$ cat src/rtl/game_pkg.sv
// Shared types and constants for the reflex-game blocks.
// Provides the round FSM state encoding and the 1 ms divider helper.
package game_pkg;

  typedef enum logic [2:0] {
    IDLE,
    DRAW,
    RELEASE,
    ARMED,
    RESULT,
    GAP,
    DONE
  } state_e;

  localparam int MAX_TARGETS      = 16;
  localparam int DRAW_RETRY_LIMIT = 16;

  // Last count value of a divider that wraps once per millisecond.
  function automatic int ms_terminal_count(input int clk_hz);
    return (clk_hz / 1000) - 1;
  endfunction

endpackage

$ cat src/rtl/ms_tick_gen.sv
// Millisecond tick generator: one-cycle pulse every CLK_HZ/1000 cycles.
// Asserting clear makes the current cycle count zero, restarting a full interval.
module ms_tick_gen
  import game_pkg::*;
#(
  parameter int CLK_HZ = 50000000
) (
  input  logic clk,
  input  logic reset,
  input  logic clear,
  output logic tick
);

  localparam int TC = ms_terminal_count(CLK_HZ);
  localparam int CW = (TC > 0) ? $clog2(TC + 1) : 1;

  logic [CW-1:0] cnt_q;
  logic [CW-1:0] cnt_cur;

  assign cnt_cur = clear ? '0 : cnt_q;
  assign tick    = (cnt_cur == CW'(TC));

  always_ff @(posedge clk or posedge reset) begin
    if (reset) begin
      cnt_q <= '0;
    end else begin
      cnt_q <= tick ? '0 : cnt_cur + CW'(1);
    end
  end

endmodule

$ cat src/rtl/target_round_ctrl.sv
// Reflex-game round controller: draws non-repeating targets from the LFSR stream,
// lights the target LED, times the button response and keeps the score.
module target_round_ctrl
  import game_pkg::*;
#(
  parameter int NUM_TARGETS = 10,
  parameter int CLK_HZ      = 50000000,
  parameter int TIMEOUT_MS  = 1000,
  parameter int GAP_MS      = 250,
  parameter int ROUNDS      = 10
) (
  input  logic                   clk,
  input  logic                   reset,
  input  logic                   start,
  input  logic [3:0]             rnd_in,
  input  logic [NUM_TARGETS-1:0] btn,
  output logic [NUM_TARGETS-1:0] target_led,
  output logic                   busy,
  output logic [3:0]             round_idx,
  output logic [7:0]             score,
  output logic [15:0]            last_rt_ms,
  output logic                   hit,
  output logic                   miss,
  output logic                   done
);

  localparam logic [3:0]  LAST_ROUND = 4'(ROUNDS - 1);
  localparam logic [3:0]  LAST_TGT   = 4'(NUM_TARGETS - 1);
  localparam logic [4:0]  NUM_TGT5   = 5'(NUM_TARGETS);
  localparam logic [15:0] TIMEOUT    = 16'(TIMEOUT_MS);
  localparam logic [15:0] GAP_LAST   = 16'(GAP_MS - 1);
  localparam logic [4:0]  RETRY_LAST = 5'(DRAW_RETRY_LIMIT - 1);

  state_e                 state_q;
  logic                   entry_q;
  logic [NUM_TARGETS-1:0] btn_q;
  logic [NUM_TARGETS-1:0] led_q;
  logic [3:0]             target_q;
  logic [3:0]             prev_q;
  logic                   prev_valid_q;
  logic [4:0]             retry_q;
  logic [15:0]            rt_q;
  logic [15:0]            gap_q;
  logic [3:0]             round_q;
  logic [7:0]             score_q;
  logic [15:0]            last_rt_q;
  logic                   busy_q;
  logic                   hit_q;
  logic                   miss_q;
  logic                   done_q;

  logic                   tick;
  logic [NUM_TARGETS-1:0] tgt_mask;
  logic [NUM_TARGETS-1:0] press;
  logic                   press_any;
  logic                   press_hit;
  logic                   rnd_ok;
  logic [3:0]             forced_tgt;
  logic [3:0]             draw_tgt;

  ms_tick_gen #(
    .CLK_HZ(CLK_HZ)
  ) u_tick (
    .clk  (clk),
    .reset(reset),
    .clear(entry_q),
    .tick (tick)
  );

  genvar gi;
  generate
    for (gi = 0; gi < NUM_TARGETS; gi++) begin : g_mask
      assign tgt_mask[gi] = (target_q == 4'(gi));
    end
  endgenerate

  assign press     = btn & ~btn_q;
  assign press_any = |press;
  // A correct press must be the only button down, not just the only new edge.
  assign press_hit = (press == tgt_mask) && ((btn & ~tgt_mask) == '0);

  assign rnd_ok     = ({1'b0, rnd_in} < NUM_TGT5) && (!prev_valid_q || (rnd_in != prev_q));
  assign forced_tgt = (!prev_valid_q || (prev_q == LAST_TGT)) ? 4'd0 : prev_q + 4'd1;
  assign draw_tgt   = rnd_ok ? rnd_in : forced_tgt;

  always_ff @(posedge clk or posedge reset) begin
    if (reset) begin
      btn_q <= '0;
    end else begin
      btn_q <= btn;
    end
  end

  always_ff @(posedge clk or posedge reset) begin
    if (reset) begin
      state_q      <= IDLE;
      entry_q      <= 1'b1;
      led_q        <= '0;
      target_q     <= '0;
      prev_q       <= '0;
      prev_valid_q <= 1'b0;
      retry_q      <= '0;
      rt_q         <= '0;
      gap_q        <= '0;
      round_q      <= '0;
      score_q      <= '0;
      last_rt_q    <= '0;
      busy_q       <= 1'b0;
      hit_q        <= 1'b0;
      miss_q       <= 1'b0;
      done_q       <= 1'b0;
    end else begin
      entry_q <= 1'b0;
      hit_q   <= 1'b0;
      miss_q  <= 1'b0;
      done_q  <= 1'b0;
      case (state_q)
        IDLE: begin
          if (start) begin
            score_q      <= '0;
            round_q      <= '0;
            last_rt_q    <= '0;
            prev_valid_q <= 1'b0;
            busy_q       <= 1'b1;
            retry_q      <= '0;
            state_q      <= DRAW;
            entry_q      <= 1'b1;
          end
        end
        DRAW: begin
          if (rnd_ok || (retry_q == RETRY_LAST)) begin
            target_q     <= draw_tgt;
            prev_q       <= draw_tgt;
            prev_valid_q <= 1'b1;
            state_q      <= RELEASE;
            entry_q      <= 1'b1;
          end else begin
            retry_q <= retry_q + 5'd1;
          end
        end
        RELEASE: begin
          if (btn == '0) begin
            led_q   <= tgt_mask;
            rt_q    <= '0;
            state_q <= ARMED;
            entry_q <= 1'b1;
          end
        end
        ARMED: begin
          // Press is checked first so a press on the timeout cycle still counts.
          if (press_any) begin
            hit_q     <= press_hit;
            miss_q    <= !press_hit;
            last_rt_q <= rt_q;
            if (press_hit && (score_q != 8'hFF)) begin
              score_q <= score_q + 8'd1;
            end
            led_q   <= '0;
            state_q <= RESULT;
            entry_q <= 1'b1;
          end else if (rt_q == TIMEOUT) begin
            miss_q    <= 1'b1;
            last_rt_q <= TIMEOUT;
            led_q     <= '0;
            state_q   <= RESULT;
            entry_q   <= 1'b1;
          end else if (tick) begin
            rt_q <= rt_q + 16'd1;
          end
        end
        RESULT: begin
          entry_q <= 1'b1;
          if (round_q == LAST_ROUND) begin
            done_q  <= 1'b1;
            state_q <= DONE;
          end else begin
            round_q <= round_q + 4'd1;
            gap_q   <= '0;
            state_q <= GAP;
          end
        end
        GAP: begin
          if (tick) begin
            if (gap_q == GAP_LAST) begin
              retry_q <= '0;
              state_q <= DRAW;
              entry_q <= 1'b1;
            end else begin
              gap_q <= gap_q + 16'd1;
            end
          end
        end
        DONE: begin
          busy_q  <= 1'b0;
          state_q <= IDLE;
          entry_q <= 1'b1;
        end
        default: begin
          state_q <= IDLE;
          entry_q <= 1'b1;
        end
      endcase
    end
  end

  assign target_led = led_q;
  assign busy       = busy_q;
  assign round_idx  = round_q;
  assign score      = score_q;
  assign last_rt_ms = last_rt_q;
  assign hit        = hit_q;
  assign miss       = miss_q;
  assign done       = done_q;

endmodule

$ cat config.mk
export PLATFORM = ihp-sg13g2
export DESIGN_NAME = target_round_ctrl
export DESIGN_NICKNAME = d
export VERILOG_FILES = /design/src/rtl/game_pkg.sv /design/src/rtl/ms_tick_gen.sv /design/src/rtl/target_round_ctrl.sv
export SDC_FILE = /design/constraint.sdc
export NUM_CORES = 1
export LEC_CHECK = 0
export BUFFER_PORTS_ARGS = -buffer_cell sg13g2_buf_2
export CORE_UTILIZATION = 45
export CTS_BUF_LIST = sg13g2_buf_4 sg13g2_buf_8
export CTS_CLUSTER_SIZE = 7
export DETAILED_ROUTE_END_ITERATION = 16
export HOLD_SLACK_MARGIN = 0.12
export PLACE_DENSITY = 0.69
export SYNTH_ARGS = -nofsm -noshare
export SYNTH_HDL_FRONTEND = slang
export SYNTH_SLANG_ARGS = --single-unit
$ cat constraint.sdc
create_clock -name clk -period 4.2 [get_ports clk]
set_clock_uncertainty 0.1 [all_clocks]
set_input_delay 0 -clock clk [delete_from_list [all_inputs] [get_ports clk]]
set_output_delay 0 -clock clk [all_outputs]
set_load 0.02 [all_outputs]
* Word level (Yosys, flattened, before mapping) *
Index checks and enable logic that the tools add are counted.

operators by class
  bitwise operators = 4
  order comparisons = 1
  $add $sub $neg = 7
  multiplexer cells = 61
  eq/ne operators = 37
  reductions and logical operators = 31

operators with widths
  cell                                                                number
  16-bit 2-to-1 mux                                                   12
  16-bit one-hot mux with 2 select lines                              3
  16-bit by 1-bit adder with 16-bit output (second input constant)    3
  10-bit 2-to-1 mux                                                   3
  8-bit 2-to-1 mux                                                    3
  2-bit inequality test (second input constant)                       11
  3-bit 2-to-1 mux                                                    7
  10-bit AND                                                          2
  10-bit logical NOT                                                  2
  5-bit 2-to-1 mux                                                    4
  10-bit NOT                                                          2
  10-bit one-hot mux with 2 select lines                              1
  3-bit one-hot mux with 6 select lines                               1
  16-bit by 10-bit == test with 1-bit output (second input constant)  1
  16-bit == test (second input constant)                              1
  16-bit by 8-bit == test with 1-bit output (second input constant)   1
  4-bit by 3-bit == test with 1-bit output (second input constant)    4
  1-bit 2-to-1 mux                                                    16
  4-bit 2-to-1 mux                                                    4
  8-bit one-hot mux with 2 select lines                               1
  5-bit one-hot mux with 3 select lines                               1
  4-bit == test (second input constant)                               3
  3-bit AND reduction                                                 4
  2-bit nonzero test                                                  6
  30 further kinds                                                    45

storage, ports and cells
  logic and storage cells = 158
  register bits after elaboration = 114
  input port bits = 17
  output and inout port bits = 42

* Logic depth before layout (Yosys ltp) *
Gate-level depths: netlist of the first run.

  depth after elaboration = 9
  gate-level depth with buffers = 11
  depth with buffers taken out = 7

* By module *
A second synthesis of the first run with hierarchy kept.

unflattened totals
  cell total of the unflattened synthesis = 721
  area total of the unflattened synthesis = 11644.6 sq um

modules (own cells, without submodules)
  module             cells each  seq. area each (sq um)  times used  area an instance (sq um)
  target_round_ctrl  637         4800.9                  1           10178.5
  ms_tick_gen        84          783.8                   1           1466.0

* Worst setup path before layout of the first run *
OpenSTA, ideal clock, no wires.

  path kind = reg2reg
  from = register, netlist name prev_q[2]
  to = register score_q[3] (netlist: score[3])
  required time = 3.978 ns
  period minus slack after synthesis = 1.687 ns
  setup time = 0.122 ns
  cell stages (with the launch flop) = 11
  path slack = 2.513 ns
  data arrival time = 1.466 ns
  path buffers = 3
  path through = dfrbpq_1 > buf_16 > or2_1 > buf_4 > o21ai_1 > nand2_1 > or4_1 > nor4_2 > and3_1 > buf_8 > mux2_1

RTL lines
  element               line                      source
  to (signal assigned)  target_round_ctrl.sv:156  score_q <= score_q + 8'd1;
  to (decl)             target_round_ctrl.sv:45   logic [7:0] score_q;

* Worst setup path after layout of the first run *
  from = register state_q[2]
  to = register gap_q[12]

on the way
  cells in the longest elaborated chain, start to end = 3
  elaborated cells on any way between the ends = 8
  classes of those cells = eq/ne (5); mux (1); reduce/logical (2)

ends and longest elaborated chain
  element                                                  line                      source
  from (decl)                                              target_round_ctrl.sv:34   state_e state_q;
  from (signal assigned)                                   target_round_ctrl.sv:96   state_q <= IDLE;
  from (signal assigned)                                   target_round_ctrl.sv:126  state_q <= DRAW;
  from (signal assigned)                                   target_round_ctrl.sv:135  state_q <= RELEASE;
  3-bit == test                                            target_round_ctrl.sv:117  case (state_q)
  2-bit inequality test (no line) (tied with other cells)  --
  4-bit AND reduction (no line)                            --
  to (signal assigned)                                     target_round_ctrl.sv:189  gap_q <= gap_q + 16'd1;
  to (decl)                                                target_round_ctrl.sv:43   logic [15:0] gap_q;

Several ways; a longest one is shown, not always the timed one.
A chain may end at the register's enable or synchronous reset.

==> flow_summary.toml, run 1 <==
[global_route]
track_usage_pct = 7.76
grt_max_degree = 17
first_global_vias = 5284
grt-ovfl-total = 0
grt_pass1_wl_um = 33900
antenna_found_initial = 0

[critical_path]
required_ns = 4.27
worst-setup-path-type = "reg -> reg"
path_cells = "buf_1 -> nand2b_1 -> nand2b_1 -> nand2b_1 -> a22oi_1 -> buf_1 -> nand4_1 -> xor2_1 -> nor2_1"
worst_setup_path_start_kind = "flip-flop"
slowest_stage = "a22oi_1"
worst_r2r_endpoint = "gap_q[12]"
arrival_ns = 2.22
ff2ff_path_depth = 9
cp-end-kind = "flip-flop"
cp_slowest_stage_delay_ns = 0.30
r2r_start = "state_q[2]"
cpMostUsedCell = "nand2b_1"
rrSetupSlack_ns = 2.04
cp_max_fo = 8
critPathLaunch = "state_q[2]"

[timing]
relSlewSlack_pct = 84.5
totalNegativeSetupSlack_ns = 0
setup_violations = 0
timing.hold.ws_ns = 0.173
tightestPinTransition_ns = 0.390
maxSlewViolCount = 0
drv_fanout = 1
finalWorstSetupSlack_ns = 2.04
fmax_ghz = 0.464
hold_viol = 0
period_share_pct = 51.3
rsz0062_at_grt = "false"
period_minus_slack_ns = 2.16

[power]
pwr-share-comb_pct = 19.0
p_seq_share_pct = 46.9
powerDensity_nw_per_um2 = 277
intPower_uw = 2780
pwr-share-clk_pct = 34.1
leakage_uw = 0.783
peakVddDrop_uv = 3360
power.switching_uw = 904
p_sw_share_pct = 24.5
total_power_uw = 3680

[detailed_routing]
detail_route.vias_per_cell = 6.40
detailedRoute.firstIterationViolations = 347
wl_per_cell_um = 25.4
wl_metal2_um = 11400
ant_nets = 0
first_pass_iters = 4
metal3WireLength_um = 8900
dr_wl_metal4_um = 850
routed_wl_um = 21200
drc = 0
num_vias = 5341

[clock_tree]
clock_path_buffers = 3
post_cts_resized = 0
clock_latency_ns = 0.30
numCtsBuffers = 49
path_clk_slew_ns = 0.02
cts-root-buf = "buf_8"
cts.htree.levels = 5
cts_setup_buffers = 0
cts_tree = "done"
clock_sinks = 114

[placement]
placed_cells = 742
gp_congestion = 0.496
io_buffer_count = 58
hpwl_um = 15600
post-place-ws_ns = 2.10

[synth]
netlist.area_leader.share_pct = 49.8
synth-seq-cells = 114
synth.avg_cell_area_um2 = 16.4
yosys_warnings = 1
ys_types = 33
ys_seq_area_share_pct = 49.8
netlist_top_cells_area = "dfrbpq_1, nor2_1, xor2_1"
synth_cells = 685
synth.cell_area_um2 = 11200
syn_nets = 702
synth_area_leader_cell = "dfrbpq_1"

[layout]
layout.cells.most_common = "dfrbpq_1"
fill_cells = 1318
layout_common_cells = "dfrbpq_1, nor2_1, buf_2"
fin_nets = 839
antenna_cells = 0
final_cells = 834
areaGrowthSynthToFinish_pct = 18.5
drive_above_1_share_pct = 13.4

[hold_path]
hold_path_end = "retry_q[4]"
hold_class = "reg -> reg"
min_path_cells = 2
hp-start = "retry_q[4]"

[status]
violations = "fanout limit"
status = "finished with violations"

[floorplanning]
core-area_um2 = 24400
die_x_um = 193
std_cell_rows = 41
taps = 0
die_y_um = 193
dieArea_um2 = 37200
initial_core_util_pct = 46.0
ios = 59

[run]
drv_cap = 0
==> Yosys cell counts <==
| master | n |
|---|---|
| nor2_1 | 72 |
| nand4_1 | 31 |
| a21oi_1 | 16 |
| and2_1 | 27 |
| dfrbpq_1 | 114 |
| and3_1 | 12 |
| nor4_1 | 14 |
| nor2_2 | 3 |
| and4_1 | 7 |
| o21ai_1 | 43 |
| or2_1 | 8 |
| xor2_1 | 29 |
| inv_2 | 1 |
| mux2_1 | 15 |
| nor4_2 | 1 |
| a22oi_1 | 20 |
| inv_1 | 38 |
| or3_1 | 3 |
| nand3b_1 | 6 |
| nor2b_1 | 18 |
| or4_1 | 4 |
| buf_1 | 24 |
| buf_16 | 1 |
| xnor2_1 | 19 |
| buf_4 | 5 |
| nand2b_1 | 15 |
| nor3_1 | 21 |
| buf_2 | 12 |
| nand3_1 | 35 |
| buf_8 | 3 |
| a21o_1 | 18 |
| nand2_1 | 48 |
| a221oi_1 | 2 |
==> logic make-up (layout without fill, tap and decap cells) <==
| group | after synthesis | count (layout) | synth area share (%) |
|---|---|---|---|
| AOI/OAI and AO/OA | 99 | 99 | 9.00 |
| and+or+nand+nor | 325 | 325 | 26.4 |
| buffers and inverters | 84 | 233 | 6.11 |
| muxes | 15 | 15 | 2.43 |
| DFF | 114 | 114 | 49.8 |
| xor gates and xnor gates | 48 | 48 | 6.21 |
==> what timing repair did <==
action,in CTS,in global routing
endpoints found under the setup margin,0,0
hold endpoints to repair,39,0
hold buffers,29,0
==> how the worst max path moves through the flow <==
stage	cells after the start	slack [ns]	to
after detailed placement	9	2.10	gap_q[12]
after CTS	9	2.07	gap_q[12]
after global placement	8	2.23	score[0]
after floorplan	1	1.94	btn_q[0]
after global routing	9	1.84	gap_q[15]
final	9	2.04	gap_q[12]
==> power by group through the flow <==
| stage | sequential [uW] | combinational (uW) | clock [uW] |
|---|---|---|---|
| floorplan | 1730 | 542 | 0 |
| global placement | 1730 | 652 | 0 |
| detailed placement | 1740 | 674 | 0 |
| CTS | 1730 | 699 | 1270 |
| global route | 1740 | 771 | 1330 |
| finish | 1730 | 700 | 1260 |
==> state kept, by name, indices dropped and copies added (netlist names), 3 cells and up <==
name          cells
btn_q            10
gap_q            16
last_rt_ms       16
prev_q            4
retry_q           5
round_idx         4
rt_q             16
score             8
state_q           3
target_led       10
u_tick.cnt_q     16
==> routing by layer <==
layer   global-route usage [%]  vias up  part of all wire (%)
Metal1                       -     2734                     -
Metal2                    20.1     2438                    54
Metal3                    11.7      167                    42
Metal4                  0.0839        2                   4.0
Metal5                       0        -                 0.043
==> per-stage QoR <==
| step | area [um2] | util, % |
|---|---|---|
| after floorplan | 11200 | - |
| after global placement | 11600 | 47.5 |
| after detailed placement | 11600 | 47.5 |
| after CTS | 13300 | 54.5 |
| after global routing | 13300 | 54.5 |
| final | 13300 | 54.5 |
==> critical path, delay by kind of cell, from the launching register on <==
| kind | cells | cell delay [ns] |
|---|---|---|
| buffers and inverters | 2 | 0.38 |
| and+or+nand+nor | 5 | 0.90 |
| xor gates and xnor gates | 1 | 0.13 |
| DFF | 1 | 0.21 |
| AOI/OAI and AO/OA | 1 | 0.30 |
==> layout make-up <==
type | count | area, um2 | share of cell area [%]
clock inverters | 14 | 76.2 | 0.573
multi-input cells | 487 | 4950 | 37.2
repair buffers | 131 | 1320 | 9.92
clock buffers | 49 | 1160 | 8.69
inverters | 39 | 214 | 1.61
flip-flops and latches | 114 | 5580 | 42.0
No activity file was read; power rests on OpenSTA's default activity.
==> run 2, diff against run 1 <==
Settings changed: PLACE_DENSITY 0.69 to 0.71.
Clock period 4.2 ns to 1.8 ns, I/O delays scaled along.
==> run 2 against run 1 <==
The flow still finishes with violations (fanout limit). Clock-buffer cell count unchanged. First-iteration DRC count up 2.6%. Final cell count grew 3.1%. Cell area up 1.8%. Die area stayed put. Sequential power up 130%. Sequential share of layout area down 0.73 points. Clock power rose by 130%. Critical endpoint is now rt_q[12]. Highest routed layer unchanged.
==> flow_summary.toml, run 2 (synthesized netlist as in run 1, its figures left out) <==
[status]
status = "finished with violations"
violations = "fanout limit"

[detailed_routing]
drc = 0
ant_nets = 0
detailedRoute.firstIterationViolations = 356
first_pass_iters = 4
routed_wl_um = 21200
wl_per_cell_um = 24.6
detail_route.vias_per_cell = 6.38
num_vias = 5488

[global_route]
grt_max_degree = 17
grt_pass1_wl_um = 34000
track_usage_pct = 7.70
antenna_found_initial = 0
grt-ovfl-total = 0
first_global_vias = 5542

[timing]
setup_violations = 0
timing.hold.ws_ns = 0.173
relSlewSlack_pct = 87.1
fmax_ghz = 0.580
hold_viol = 0
maxSlewViolCount = 0
period_minus_slack_ns = 1.72
period_share_pct = 95.8
tightestPinTransition_ns = 0.323
drv_fanout = 1

[critical_path]
worst-setup-path-type = "reg -> reg"
worst_setup_path_start_kind = "flip-flop"
required_ns = 1.87
cp-end-kind = "flip-flop"
cp_slowest_stage_delay_ns = 0.26
slowest_stage = "and4_2"
path_cells = "nand2_1 -> nor4_1 -> and4_2 -> a21o_1 -> buf_1 -> nand4_1 -> xor2_1 -> nor2_1"
cp_max_fo = 6
arrival_ns = 1.80

[clock_tree]
cts-root-buf = "buf_8"
clock_latency_ns = 0.30
clock_sinks = 114
path_clk_slew_ns = 0.02
clock_path_buffers = 3
cts_tree = "done"
numCtsBuffers = 49
cts.htree.levels = 5

[hold_path]
hold_class = "reg -> reg"

[floorplanning]
taps = 0
initial_core_util_pct = 46.0
die_y_um = 193
die_x_um = 193
std_cell_rows = 41
core-area_um2 = 24400
dieArea_um2 = 37200
ios = 59

[layout]
regArea_um2 = 5580
layout.cells.most_common = "dfrbpq_1"
drive_above_1_share_pct = 14.8
antenna_cells = 0
fill_cells = 1293
multi_input_area_um2 = 4980
fin_nets = 865
utilization_pct = 55.5
areaGrowthSynthToFinish_pct = 20.6
final_cells = 860
layout_common_cells = "dfrbpq_1, nor2_1, buf_2"

[power]
peakVddDrop_uv = 9700
total_power_uw = 8630
powerDensity_nw_per_um2 = 638
leakage_uw = 0.772

[run]
drv_cap = 0

[placement]
hpwl_um = 15600
io_buffer_count = 58
placed_cells = 765
gp_congestion = 0.480
## run 2: changes by cell type in the layout (fill, tap and decap cells not counted), moves of 2 or more
cell / change
buf_1: +19
buf_2: +7
nor4_1: -3
nor4_2: +3
buf_4: +2
dlygate4sd3_1: -2
## run 2: area by class of cell
class	count	area share, %
Clock buffer	49	8.54
Clock inverter	14	0.563
Timing Repair Buffer	157	11.2
Sequential cell	114	41.3
Inverter	39	1.60
Multi-Input combinational cell	487	36.8
## run 2: power breakdown
part	switching, uW	internal (uW)
logic	1010	673
clock network	917	2010
registers	182	3840
total	2110	6520
## run 2: layer usage
metal | GRT usage, % | wire [um] | vias up
Metal4 | 0 | 569 | 2
Metal3 | 12.0 | 8980 | 141
Metal2 | 19.5 | 11600 | 2562
Metal5 | 0 | 6 | -
Metal1 | - | - | 2783
## run 2: through the flow
step / worst slack [ns] / area, um2 / TNS (ns)
6_report: 0.0758 / 13500 / 0
5_1_grt: -0.0374 / 13500 / -0.0374
4_1_cts: 0.0606 / 13400 / 0
3_5_place_dp: 0.0899 / 11800 / 0
3_3_place_gp: 0.0610 / 11800 / 0
2_1_floorplan: 0.113 / 11200 / 0
## run 2: path summary, 6_finish.rpt
path                                      start              end  slack, ns  depth (start not counted)
worst min-delay path                 retry_q[4]       retry_q[4]       0.17                          2
worst min register to register       retry_q[4]       retry_q[4]       0.17                          2
min in group asynchronous                 reset  u_tick.cnt_q[5]       0.25                          3
max in group asynchronous                 reset   last_rt_ms[15]       0.75                          6
worst max register to register  u_tick.cnt_q[8]         rt_q[12]       0.08                          8
worst max-delay path            u_tick.cnt_q[8]         rt_q[12]       0.08                          8
## run 2: worst max-delay path: cells and delay by family, from the launching register on
| family | cells | cell delay, ns |
|---|---|---|
| flip-flops | 1 | 0.19 |
| AND/OR/NAND/NOR | 5 | 0.80 |
| XOR/XNOR | 1 | 0.14 |
| buffers and inverters | 1 | 0.17 |
| AO/OA/AOI/OAI | 1 | 0.20 |
## run 2: timing repair
| item | in CTS | in global routing |
|---|---|---|
| setup buffers | 0 | 5 |
| hold endpoints to repair | 35 | 0 |
| setup endpoints to repair | 0 | 16 |
| gates resized for setup | 0 | 8 |
| hold buffers | 27 | 0 |
==> run 3, diff against run 2 <==
Clock period 1.8 ns to 1.5 ns, I/O delays scaled along.
==> run 3 against run 2 <==
The run ends with fanout limit, setup timing unresolved. Core utilization is 6.0 points higher. Via count is 8.6% higher. Cell area is 11% higher. Final cell count is 16% higher. Clock power is 20% higher. Sequential share of layout area is 3.9 points lower. Sequential power is 21% higher. Worst hold slack worse by 0.037 ns. Total power is 28% higher. Maximum frequency is 11% higher. Largest power group unchanged. Highest routed layer unchanged.
==> flow_summary.toml, run 3 (synthesized netlist as in run 1, its figures left out) <==
[timing]
period_share_pct = 104
setup_violations = 14
rsz0062_at_grt = "true"
finalWorstSetupSlack_ns = -0.0548
totalNegativeSetupSlack_ns = -0.507
period_minus_slack_ns = 1.55
maxSlewViolCount = 0
hold_viol = 0
drv_fanout = 1
fmax_ghz = 0.643
relSlewSlack_pct = 90.3
tightestPinTransition_ns = 0.244
timing.hold.ws_ns = 0.135

[global_route]
grt_max_degree = 17
antenna_found_initial = 0
grt_pass1_wl_um = 36800
first_global_vias = 5885
grt-ovfl-total = 0
track_usage_pct = 8.37

[detailed_routing]
routed_wl_um = 24000
detail_route.vias_per_cell = 5.96
metal3WireLength_um = 9670
drc = 0
detailedRoute.firstIterationViolations = 407
num_vias = 5962
first_pass_iters = 5
wl_per_cell_um = 23.9
dr_wl_metal4_um = 937
ant_nets = 0
wl_metal2_um = 13300

[power]
peakVddDrop_uv = 11600
powerDensity_nw_per_um2 = 739
leakage_uw = 0.697
total_power_uw = 11100

[floorplanning]
core-area_um2 = 24400
taps = 0
ios = 59
std_cell_rows = 41
dieArea_um2 = 37200
die_x_um = 193
initial_core_util_pct = 46.0
die_y_um = 193

[hold_path]
hold_path_end = "target_led[9]"
hp-start = "btn[4]"
min_path_cells = 7
hold_class = "in -> reg"

[critical_path]
cp_top_family = "simple AND/OR/NAND/NOR gates"
required_ns = 1.58
r2r_start = "prev_q[0]"
arrival_ns = 1.63
slowest_stage = "and3_2"
ff2ff_path_depth = 9
cp_max_fo = 5
crit_buf_inv = 2
worst_setup_path_start_kind = "flip-flop"
path_cells = "buf_8 -> nor2_2 -> buf_2 -> nand3b_1 -> a21oi_1 -> o21ai_1 -> nor4_2 -> and3_2 -> mux2_1"
worst_r2r_endpoint = "score[3]"
worst-path-stages = 9
rrSetupSlack_ns = -0.05
cp-end-kind = "flip-flop"
worst-setup-path-type = "reg -> reg"
cp_slowest_stage_delay_ns = 0.22

[clock_tree]
cts_tree = "done"
clock_path_buffers = 3
path_clk_slew_ns = 0.02
clock_latency_ns = 0.30
clock_sinks = 114
cts.htree.levels = 5
cts-root-buf = "buf_8"
numCtsBuffers = 49

[layout]
layout_common_cells = "buf_1, dfrbpq_1, buf_2"
fill_cells = 1249
areaGrowthSynthToFinish_pct = 33.6
drive_above_1_share_pct = 21.6
fin_nets = 1005
antenna_cells = 0
layout.cells.most_common = "buf_1"

[status]
violations = "fanout limit, setup timing"
status = "finished with violations"

[placement]
hpwl_um = 17000
gp_congestion = 0.506
io_buffer_count = 58

[run]
drv_cap = 0
==> run 3: timing repair <==
action / 4_1_cts / 5_1_grt
gates resized for setup: 27 / 69
setup buffers: 17 / 27
hold endpoints to repair: 36 / 1
pin swaps: 18 / 77
hold buffers: 22 / 1
endpoints found under the setup margin: 61 / 81
==> run 3: layout make-up <==
class	instances	area [um2]	share of cell area (%)
timing repair buffer	297	2770	18.5
clock inverter	15	81.6	0.545
sequential	114	5600	37.4
inverter	39	220	1.46
multi-input combinational	487	5150	34.4
clock buffer	49	1160	7.71
==> run 3: how the worst max path moves through the flow <==
stage | endpoint | from
after global placement | u_tick.cnt_q[15] | u_tick.cnt_q[2]
after CTS | u_tick.cnt_q[15] | u_tick.cnt_q[3]
final | score[3] | prev_q[0]
after global routing | gap_q[15] | u_tick.cnt_q[14]
after detailed placement | u_tick.cnt_q[15] | u_tick.cnt_q[2]
after floorplan | score[3] | prev_q[2]
==> run 3: metal layers <==
layer	part of all wire [%]	GRT usage, %	vias to the layer above
Metal1	-	-	3074
Metal2	56	21.9	2710
Metal3	40	12.4	176
Metal4	3.9	0.0959	2
Metal5	0.054	0	-
==> run 3: tightest hold or removal path, stage by stage <==
cell	delay (ns)
buf_2	0.06
nor4_1	0.04
buf_2	0.08
nand4_1	0.07
buf_1	0.10
nor3_1	0.06
a21o_1	0.08
==> run 3: power by group <==
part | total (uW) | internal, uW | switching [uW]
Sequential | 4850 | 4620 | 230
Clock | 3520 | 2410 | 1110
Combinational | 2710 | 1290 | 1420
==> run 3: through the flow <==
stage | setup slack (ns) | area (um2) | instances | utilization (%)
after floorplan | -0.128 | 11200 | 685 | -
after global placement | -0.0537 | 12600 | 872 | 51.7
after detailed placement | -0.144 | 12600 | 872 | 51.7
after CTS | -0.0298 | 14500 | 975 | 59.3
after global routing | -0.176 | 15000 | 1001 | 61.4
final | -0.0548 | 15000 | 1001 | 61.4
